## src/rtl/pwm_multi.sv

```systemverilog
// Multi-channel PWM generator with one shared counter and shadowed duty codes.
// The counter runs edge-aligned (saw-tooth) or centre-aligned (triangle).
// Duty codes and the mode are sampled only at the period boundary, so a
// period never mixes old and new settings.
// CBITS must be at least DBITS+2.
//
// Ports:
//   clk, rst_n   clock and asynchronous active-low reset
//   en           counter/output enable; low forces idle and makes the shadows transparent
//   center       0 edge-aligned, 1 centre-aligned (sampled at period boundary)
//   duty         NCH duty codes, channel i at [i*DBITS +: DBITS]
//   pwm_out      per-channel PWM outputs (registered)
//   lb_pulse     reference pulse for duty code 0 (registered)
//   ub_pulse     reference pulse for duty code all-ones (registered)
//   period_tick  one-cycle strobe marking the start of a period (registered)
module pwm_multi #(
  parameter int unsigned CBITS = 11,
  parameter int unsigned DBITS = 4,
  parameter int unsigned NCH   = 4
) (
  input  logic                 clk,
  input  logic                 rst_n,
  input  logic                 en,
  input  logic                 center,
  input  logic [NCH*DBITS-1:0] duty,
  output logic [NCH-1:0]       pwm_out,
  output logic                 lb_pulse,
  output logic                 ub_pulse,
  output logic                 period_tick
);

  localparam int unsigned      SH      = CBITS - DBITS - 2;
  localparam logic [CBITS-1:0] CNT_MAX = {CBITS{1'b1}};
  localparam logic [CBITS-1:0] CNT_ONE = CBITS'(1);

  typedef enum logic {DIR_UP = 1'b0, DIR_DOWN = 1'b1} dir_e;

  // Threshold is {0, code, 1, zeros}: the trailing 1 keeps code 0 non-empty
  // and code all-ones short of full scale.
  function automatic logic [CBITS-1:0] thr_f(input logic [DBITS-1:0] d);
    return CBITS'({d, 1'b1}) << SH;
  endfunction

  localparam logic [CBITS-1:0] THR_LB = thr_f({DBITS{1'b0}});
  localparam logic [CBITS-1:0] THR_UB = thr_f({DBITS{1'b1}});

  logic [CBITS-1:0]     cnt_q, cnt_d;
  dir_e                 dir_q, dir_d;
  logic [NCH*DBITS-1:0] duty_sh_q, duty_sh_d;
  logic                 mode_sh_q, mode_sh_d;
  logic [NCH-1:0]       pwm_out_q, pwm_out_d;
  logic                 lb_pulse_q, lb_pulse_d;
  logic                 ub_pulse_q, ub_pulse_d;
  logic                 period_tick_q, period_tick_d;
  logic                 boundary_c;

  // State registers
  always_ff @(posedge clk or negedge rst_n) begin
    if (!rst_n) begin
      cnt_q         <= '0;
      dir_q         <= DIR_UP;
      duty_sh_q     <= '0;
      mode_sh_q     <= 1'b0;
      pwm_out_q     <= '0;
      lb_pulse_q    <= 1'b0;
      ub_pulse_q    <= 1'b0;
      period_tick_q <= 1'b0;
    end else begin
      cnt_q         <= cnt_d;
      dir_q         <= dir_d;
      duty_sh_q     <= duty_sh_d;
      mode_sh_q     <= mode_sh_d;
      pwm_out_q     <= pwm_out_d;
      lb_pulse_q    <= lb_pulse_d;
      ub_pulse_q    <= ub_pulse_d;
      period_tick_q <= period_tick_d;
    end
  end

  // Counter sequencing, shadow reload and compare outputs
  always_comb begin
    cnt_d         = cnt_q;
    dir_d         = dir_q;
    duty_sh_d     = duty_sh_q;
    mode_sh_d     = mode_sh_q;
    pwm_out_d     = '0;
    lb_pulse_d    = 1'b0;
    ub_pulse_d    = 1'b0;
    period_tick_d = 1'b0;

    // Next count is 0: end of saw-tooth, or bottom of the triangle's down slope
    boundary_c = mode_sh_q ? ((dir_q == DIR_DOWN) && (cnt_q == CNT_ONE))
                           : (cnt_q == CNT_MAX);

    if (!en) begin
      cnt_d     = '0;
      dir_d     = DIR_UP;
      duty_sh_d = duty;
      mode_sh_d = center;
    end else begin
      for (int i = 0; i < NCH; i++) begin
        pwm_out_d[i] = (cnt_q < thr_f(duty_sh_q[i*DBITS +: DBITS]));
      end
      lb_pulse_d = (cnt_q < THR_LB);
      ub_pulse_d = (cnt_q < THR_UB);

      if (boundary_c) begin
        cnt_d         = '0;
        dir_d         = DIR_UP;
        duty_sh_d     = duty;
        mode_sh_d     = center;
        period_tick_d = 1'b1;
      end else if (mode_sh_q && (dir_q == DIR_DOWN)) begin
        cnt_d = cnt_q - CNT_ONE;
      end else if (mode_sh_q && (cnt_q == CNT_MAX)) begin
        // Top of the triangle: turn around without repeating MAX
        cnt_d = CNT_MAX - CNT_ONE;
        dir_d = DIR_DOWN;
      end else begin
        cnt_d = cnt_q + CNT_ONE;
      end
    end
  end

  assign pwm_out     = pwm_out_q;
  assign lb_pulse    = lb_pulse_q;
  assign ub_pulse    = ub_pulse_q;
  assign period_tick = period_tick_q;

endmodule

```

## config.mk

```make
export PLATFORM = ihp-sg13g2
export DESIGN_NAME = pwm_multi
export DESIGN_NICKNAME = d
export VERILOG_FILES = /design/src/rtl/pwm_multi.sv
export SDC_FILE = /design/constraint.sdc
export NUM_CORES = 1
export LEC_CHECK = 0
export ABC_AREA = 1
export BUFFER_PORTS_ARGS = -buffer_cell sg13g2_buf_2
export CORE_MARGIN = 35
export CORE_UTILIZATION = 33
export DETAILED_ROUTE_END_ITERATION = 8
export SETUP_SLACK_MARGIN = 0.02
export SLEW_MARGIN = 20
export SYNTH_ARGS = -nofsm -noshare
export SYNTH_HDL_FRONTEND = slang
export SYNTH_SLANG_ARGS = --single-unit
```

## constraint.sdc

```tcl
create_clock -name clk -period 2.4 [get_ports clk]
set_input_delay 0.48 -clock clk [delete_from_list [all_inputs] [get_ports clk]]
set_output_delay 0.48 -clock clk [all_outputs]
set_load 0.05 [all_outputs]
```

==> impl_metrics.yaml, run 1 <==
pwr:
  power_frac_seq_pct: 69.6
  p_total_mw: 1.23
  total_leakage_power_nw: 409
  power_density_mw_per_mm2: 309
  p_sw_mw: 0.208
  switching_share_pct: 17.0
  pwr-share-clk_pct: 22.8
  combPwrFrac_pct: 7.6
  ir_drop_v: 0.00320
  p_int_mw: 1.02
timing:
  finalCritPeriodShare_pct: 72.3
  worst_pin_slew_ns: 0.301
  clock.fmax_mhz: 577
  skew_ns: 0.00325
  rsz0062_at_grt: "false"
  drv_fanout: 0
  final_hold_viol_count: 0
  drv_slew: 0
  setup_violations: 0
  slew_headroom_pct: 88.0
  finalSetupTns_ns: 0
  finalHoldWorstSlack_ns: 0.295
  fin_crit_ns: 1.73
cts:
  cts_setup_buffers: 0
  htree_levels: 3
  cts.sinks: 36
  cts_buffers: 9
  cts_tree: "done"
  clk_latency_ns: 0.22
  postCtsHoldBufs: 0
  clock_path_buffers: 2
  clkTransAtPathRegs_ns: 0.04
  post_cts_resized: 0
  cts_root_buffer: "buf_4"
worst_setup_path:
  worstPathArrival_ns: 1.84
  worstSetupEndpointType: "flip-flop"
  critPathKind: "reg -> reg"
  r2r_end: "duty_sh_q[15]"
  rr_startpoint: "cnt_q[6]"
  r2r_cells: 7
  startpoint: "cnt_q[6]"
  path_max_fanout: 7
  worst_ep_required_time_ns: 2.51
  startpoint_type: "flip-flop"
  regToRegSetupSlack_ns: 0.67
floorplanning:
  initial_core_util_pct: 35.3
  core-area_mm2: 0.0103
  dieArea_mm2: 0.0306
  die_w_um: 175
  rows: 26
  ios: 27
  die_h_um: 175
  n_tap_cell: 0
worst_hold_path:
  min_to: "dir_q"
  min-delay-start: "dir_q"
  holdPathStages: 2
  min_path_type: "reg -> reg"
detailed_routing:
  via_count: 1753
  drt_iter0_drc: 72
  final_antenna_net_count: 0
  avgRoutedWirePerCell_um: 25.0
  wl_um: 7160
  dr.pass1.iters: 4
  vias_per_cell: 6.13
  drc: 0
synthesis:
  synth_area_mm2: 0.00363
  syn_avg_cell_area_um2: 15.0
  synth.net_count: 262
  yosysWarningCount: 1
  synth_cells: 242
  synth_cell_types: 24
  synth-seq-area-share_pct: 48.7
  synth-seq-cells: 36
placement:
  gp_congestion: 0.487
  io_buffers: 26
  dp_hpwl_um: 5640
finish:
  final_common_cell: "nand2_1"
  layout.nets: 304
  drive_gt1_share_pct: 19.6
  areaGrowthSynthToFinish_pct: 9.51
  diodes: 0
  final_util_pct: 38.6
  fillers: 661
  layout_common_cells: "nand2_1, dfrbpq_1, buf_2"
grt:
  overflow: 0
  grt_pass1_vias: 1756
  grt_pass1_wl_um: 11200
  grt_max_degree: 9
  track_usage_pct: 3.24
  antenna_found_initial: 0
outcome:
  status: "finished clean"
job:
  drv_cap: 0
-- routing by layer --
metal	up-vias	wire (µm)	track usage, %
Metal1	933	-	-
Metal4	0	274	0
Metal2	786	3590	7.67
Metal5	-	0	0
Metal3	34	3300	5.49
-- cells by family (layout without fill, tap and decap cells) --
kind of cell,count (synthesis),count (layout),synth area share [%]
AO/OA/AOI/OAI,52,52,13.4
XOR/XNOR,3,3,1.20
buffers and inverters,30,74,7.36
flip-flops,36,36,48.7
AND/OR/NAND/NOR,121,121,29.4
-- registers in the layout (all words and copies together) (netlist names) --
| signal | flops |
|---|---|
| cnt_q | 11 |
| dir_q | 1 |
| duty_sh_q | 16 |
| lb_pulse | 1 |
| mode_sh_q | 1 |
| period_tick | 1 |
| pwm_out | 4 |
| ub_pulse | 1 |
-- cell type report --
| cell class | instances | area [µm²] | share of cell area (%) |
|---|---|---|---|
| Multi-Input combinational cell | 176 | 1590 | 40.2 |
| Timing Repair Buffer | 43 | 359 | 9.05 |
| Sequential cell | 36 | 1760 | 44.4 |
| Inverter | 18 | 99.8 | 2.51 |
| Clock buffer | 9 | 131 | 3.29 |
| Clock inverter | 4 | 21.8 | 0.548 |
-- power groups by stage --
stage | clock network [mW] | registers (mW) | logic (mW)
floorplan | 0 | 0.866 | 0.0527
global placement | 0 | 0.861 | 0.0924
detailed placement | 0 | 0.861 | 0.0933
CTS | 0.293 | 0.852 | 0.0936
global route | 0.320 | 0.853 | 0.103
finish | 0.280 | 0.853 | 0.0927
-- through the flow --
stage | area [µm²] | setup slack, ns | cells
4_1_cts | 3970 | 0.668 | 286
3_5_place_dp | 3820 | 0.688 | 273
5_1_grt | 3970 | 0.494 | 286
2_1_floorplan | 3630 | 1.25 | 242
6_report | 3970 | 0.666 | 286
3_3_place_gp | 3820 | 0.767 | 273
-- worst max-delay path: stages (launching register included) --
cell      delay (ns)
dfrbpq_1        0.28
nand2_1         0.17
nor3_1          0.23
nand4_1         0.33
nand3_1         0.23
buf_1           0.24
nand2_2         0.09
nand2_2         0.03
-- cell usage after synthesis --
library cell  count  share of area, %
a21oi_1          19               4.8
a22oi_1           8               2.4
buf_1             7               1.4
buf_16            1               1.3
buf_2             1              0.25
buf_4             1              0.40
buf_8             2               1.3
dfrbpq_1         36                49
inv_1            17               2.6
inv_2             1              0.20
nand2_1          46               9.2
nand2_2          18               5.4
nand2b_1          4               1.0
nand3_1           5               1.3
nand3b_1          2              0.70
nand4_1          19               5.7
nor2_1           18               3.6
nor2_2            1              0.30
nor2b_1           5               1.3
nor3_1            2              0.50
nor3_2            1              0.45
o21ai_1          25               6.3
xnor2_1           2              0.80
xor2_1            1              0.40
-- how the worst max path moves through the flow --
stage	depth (start not counted)	slack, ns	to
2_1_floorplan	8	1.25	duty_sh_q[12]
3_3_place_gp	7	0.77	duty_sh_q[14]
3_5_place_dp	7	0.69	duty_sh_q[15]
4_1_cts	7	0.67	duty_sh_q[15]
5_1_grt	7	0.49	duty_sh_q[15]
6_report	7	0.67	duty_sh_q[15]
(Power assumes the default switching activity.)
==> inputs of run 2 (changes only) <==
==> constraint.sdc (replaced) <==
create_clock -name clk -period 1.6 [get_ports clk]
set_input_delay 0.32 -clock clk [delete_from_list [all_inputs] [get_ports clk]]
set_output_delay 0.32 -clock clk [all_outputs]
set_load 0.05 [all_outputs]
==> impl_metrics.yaml, run 2 (synthesis gave the netlist of run 1 again) <==
grt:
  grt_pass1_wl_um: 11500
  grt_max_degree: 9
  antenna_found_initial: 0
  overflow: 0
  grt_pass1_vias: 1807
  track_usage_pct: 3.34
floorplanning:
  initial_core_util_pct: 35.3
  die_h_um: 175
  die_w_um: 175
  core-area_mm2: 0.0103
  ios: 27
  n_tap_cell: 0
  dieArea_mm2: 0.0306
  rows: 26
detailed_routing:
  drt_iter0_drc: 69
  wl_um: 7310
  metal2_length_um: 3800
  avgRoutedWirePerCell_um: 24.7
  drc: 0
  via_count: 1753
  dr.pass1.iters: 4
  final_antenna_net_count: 0
  vias_per_cell: 5.92
  wl_metal4_um: 125
  wl_metal3_um: 3390
worst_setup_path:
  worstPathArrival_ns: 1.51
  r2r_cells: 7
  worst_ep_required_time_ns: 1.71
  setup.worst_path.end: "duty_sh_q[14]"
  critPathKind: "reg -> reg"
  rr_startpoint: "cnt_q[5]"
  startpoint_type: "flip-flop"
  startpoint: "cnt_q[5]"
  worstSetupEndpointType: "flip-flop"
  r2r_end: "duty_sh_q[14]"
  regToRegSetupSlack_ns: 0.21
  path_max_fanout: 7
cts:
  htree_levels: 3
  clkTransAtPathRegs_ns: 0.04
  cts_buffers: 9
  clk_latency_ns: 0.23
  postCtsHoldBufs: 0
  cts.sinks: 36
  cts_tree: "done"
  cts_root_buffer: "buf_4"
  cts_setup_buffers: 0
  clock_path_buffers: 2
pwr:
  power_frac_seq_pct: 69.1
  total_leakage_power_nw: 406
  ir_drop_v: 0.00386
  switching_share_pct: 17.5
  p_int_mw: 1.53
  p_sw_mw: 0.324
  pwr-share-clk_pct: 23.2
  power_density_mw_per_mm2: 456
  combPwrFrac_pct: 7.7
finish:
  diodes: 0
  areaGrowthSynthToFinish_pct: 11.9
  final_util_pct: 39.4
  largest_register: "duty_sh_q"
  largest_reg_flops: 16
  layout.nets: 314
  multi_input_area_mm2: 0.00160
  layout_common_cells: "nand2_1, dfrbpq_1, buf_2"
  fillers: 654
  seqCellArea_mm2: 0.00176
  drive_gt1_share_pct: 21.3
  final_common_cell: "nand2_1"
timing:
  skew_ns: 0.00513
  worst_pin_slew_ns: 0.370
  drv_fanout: 0
  finalCritPeriodShare_pct: 87.1
  fin_ws_ns: 0.206
  setup_violations: 0
  slew_headroom_pct: 85.2
  final_hold_viol_count: 0
  drv_slew: 0
  rsz0062_at_grt: "false"
  clock.fmax_mhz: 718
  fin_crit_ns: 1.39
  finalSetupTns_ns: 0
worst_hold_path:
  min_path_type: "in -> reg"
placement:
  gp_congestion: 0.488
  dp_hpwl_um: 5600
  io_buffers: 26
  pre_cts_ws_ns: 0.204
job:
  drv_cap: 0
outcome:
  status: "finished clean"
run 2: cell types whose count changed in the layout (fill, tap and decap cells not counted):
cell / change
nand2_2: +1
nand2_1: -1
buf_2: +6
buf_1: +4
run 2: worst min path at each step:
stage                   end     from  cells past startpoint  slack, ns
5_1_grt        duty_sh_q[8]  duty[8]                      3       0.22
3_3_place_gp          dir_q    dir_q                      2       0.28
2_1_floorplan         dir_q    dir_q                      2       0.27
4_1_cts        duty_sh_q[8]  duty[8]                      3       0.23
6_report       duty_sh_q[8]  duty[8]                      3       0.24
3_5_place_dp          dir_q    dir_q                      2       0.29
run 2: metal layers:
metal / part of all wire [%] / track usage (%) / vias up
Metal1: - / - / 948
Metal2: 52 / 7.64 / 776
Metal3: 46 / 5.87 / 29
Metal4: 1.7 / 0 / 0
Metal5: 0 / 0 / -
run 2: timing repair:
action | 4_1_cts | 5_1_grt
hold endpoints to repair | 0 | 0
endpoints found under the setup margin | 0 | 2
resized for setup | 0 | 1
run 2: stage by stage:
stage	hold slack, ns	total power [mW]	cells	cell area (µm²)
3_5_place_dp	0.285	1.43	283	3900
5_1_grt	0.218	1.92	296	4060
4_1_cts	0.232	1.87	296	4050
2_1_floorplan	0.265	1.38	242	3630
3_3_place_gp	0.283	1.43	283	3900
6_report	0.241	1.85	296	4060
run 2: worst max-delay path: stages, from the launching register on:
cell and delay, ns:
dfrbpq_1 0.27, nand2_1 0.18, nor3_1 0.17, nand4_1 0.17, nand3_1 0.21, buf_2 0.18
nand2_2 0.06, nand2_2 0.03
run 2: power groups by stage:
stage | Sequential, mW | Combinational (mW) | Clock, mW
after detailed placement | 1.29 | 0.143 | 0
after CTS | 1.28 | 0.144 | 0.445
final | 1.28 | 0.143 | 0.430
after global routing | 1.28 | 0.159 | 0.483
after global placement | 1.29 | 0.142 | 0
after floorplan | 1.30 | 0.0790 | 0
run 2: final cells by class:
cell class	count	area share [%]
inverters	18	2.46
multi-input cells	176	39.4
flip-flops and latches	36	43.5
clock inverters	4	0.537
repair buffers	53	10.9
clock buffers	9	3.22
==> inputs of run 3 (changes only) <==
--- a/config.mk
+++ b/config.mk
@@ -10,6 +10,8 @@
 export CORE_MARGIN = 35
 export CORE_UTILIZATION = 33
 export DETAILED_ROUTE_END_ITERATION = 8
+export HOLD_SLACK_MARGIN = 0.06
+export PLACE_DENSITY = 0.55
 export SETUP_SLACK_MARGIN = 0.02
 export SLEW_MARGIN = 20
 export SYNTH_ARGS = -nofsm -noshare
==> impl_metrics.yaml, run 3 (synthesis gave the netlist of run 1 again) <==
outcome:
  status: "finished clean"
cts:
  post_cts_resized: 0
  cts_root_buffer: "buf_4"
  clkTransAtPathRegs_ns: 0.04
  clk_latency_ns: 0.22
  postCtsHoldBufs: 0
  cts_tree: "done"
  htree_levels: 3
  cts.sinks: 36
  cts_buffers: 9
  cts_setup_buffers: 0
  clock_path_buffers: 2
grt:
  overflow: 0
  grt_pass1_vias: 1788
  grt_max_degree: 9
  grt_pass1_wl_um: 11400
  antenna_found_initial: 0
  track_usage_pct: 3.34
detailed_routing:
  drc: 0
  wl_metal3_um: 3390
  via_count: 1771
  avgRoutedWirePerCell_um: 24.9
  drt_iter0_drc: 55
  wl_um: 7430
  metal2_length_um: 3770
  dr.pass1.iters: 4
  vias_per_cell: 5.94
  final_antenna_net_count: 0
  wl_metal4_um: 272
placement:
  io_buffers: 26
  placed_area_mm2: 0.00391
  pre_cts_ws_ns: 0.287
  dp_hpwl_um: 5850
  gp_congestion: 0.489
worst_setup_path:
  regToRegSetupSlack_ns: 0.27
  cp_num_buf_inv: 2
  r2r_end: "cnt_q[10]"
  worstPathArrival_ns: 1.44
  startpoint_type: "flip-flop"
  critPathSlowestCell: "dfrbpq_1"
  cpPeakStageDelay_ns: 0.24
  path_cells: "nand3_1 > nor3_2 > nand4_1 > buf_1 > buf_1 > a21oi_1 > nor2_1"
  r2r_cells: 7
  cp_common_cell: "buf_1"
  critical_path.top_delay_family: "simple AND/OR/NAND/NOR gates"
  path_max_fanout: 8
  worstSetupEndpointType: "flip-flop"
  rr_startpoint: "cnt_q[0]"
  critPathKind: "reg -> reg"
  worst_ep_required_time_ns: 1.70
timing:
  skew_ns: 0.00383
  rsz0062_at_grt: "false"
  fin_ws_ns: 0.267
  slew_headroom_pct: 88.2
  final_hold_viol_count: 0
  fin_crit_ns: 1.33
  drv_slew: 0
  setup_violations: 0
  drv_fanout: 0
  finalSetupTns_ns: 0
  finalCritPeriodShare_pct: 83.3
  worst_pin_slew_ns: 0.297
  clock.fmax_mhz: 750
finish:
  layout.nets: 316
  largest_reg_flops: 16
  fillers: 668
  largest_register: "duty_sh_q"
  final_common_cell: "nand2_1"
  diodes: 0
  final_util_pct: 39.5
  layout_common_cells: "nand2_1, dfrbpq_1, buf_1"
  areaGrowthSynthToFinish_pct: 12.0
  postLayoutCellArea_mm2: 0.00406
  drive_gt1_share_pct: 19.1
floorplanning:
  core-area_mm2: 0.0103
  rows: 26
  ios: 27
  dieArea_mm2: 0.0306
  n_tap_cell: 0
  initial_core_util_pct: 35.3
  die_w_um: 175
  die_h_um: 175
job:
  drv_cap: 0
worst_hold_path:
  min-delay-start: "center"
  min_to: "mode_sh_q"
  min_path_type: "in -> reg"
  holdPathStages: 3
pwr:
  total_leakage_power_nw: 403
  p_total_mw: 1.84
  ir_drop_v: 0.00407
  power_density_mw_per_mm2: 454
## run 3: power breakdown
| group | switching (mW) | internal [mW] |
|---|---|---|
| logic | 0.0864 | 0.0544 |
| registers | 0.0202 | 1.26 |
| clock network | 0.210 | 0.213 |
## run 3: through the flow
stage	hold slack, ns	cells
floorplan	0.265	242
global placement	0.301	285
detailed placement	0.290	285
CTS	0.234	298
global route	0.229	298
finish	0.253	298
## run 3: layer usage
metal | vias up | global-route usage, % | share of wire (%)
Metal1 | 959 | - | -
Metal2 | 772 | 8.00 | 51
Metal3 | 40 | 5.58 | 46
Metal4 | 0 | 0 | 3.7
Metal5 | - | 0 | 0
## run 3: layout make-up
cell class / count / area [µm²] / share of cell area [%]
clock inverters: 4 / 21.8 / 0.536
inverters: 18 / 99.8 / 2.46
clock buffers: 9 / 131 / 3.22
multi-input cells: 176 / 1590 / 39.3
flip-flops and latches: 36 / 1760 / 43.5
repair buffers: 55 / 448 / 11.0
## run 3: worst min-delay path, cell delays in order
cell	delay (ns)
buf_2	0.06
nand2_2	0.03
nand2_2	0.03
## run 3: worst max path at each step
stage / startpoint / slack (ns) / end / cells after the start
2_1_floorplan: cnt_q[6] / 0.45 / duty_sh_q[12] / 8
3_3_place_gp: cnt_q[0] / 0.26 / duty_sh_q[2] / 7
3_5_place_dp: cnt_q[0] / 0.29 / cnt_q[10] / 7
4_1_cts: cnt_q[0] / 0.27 / duty_sh_q[2] / 7
5_1_grt: cnt_q[0] / 0.12 / duty_sh_q[3] / 7
6_report: cnt_q[0] / 0.27 / cnt_q[10] / 7
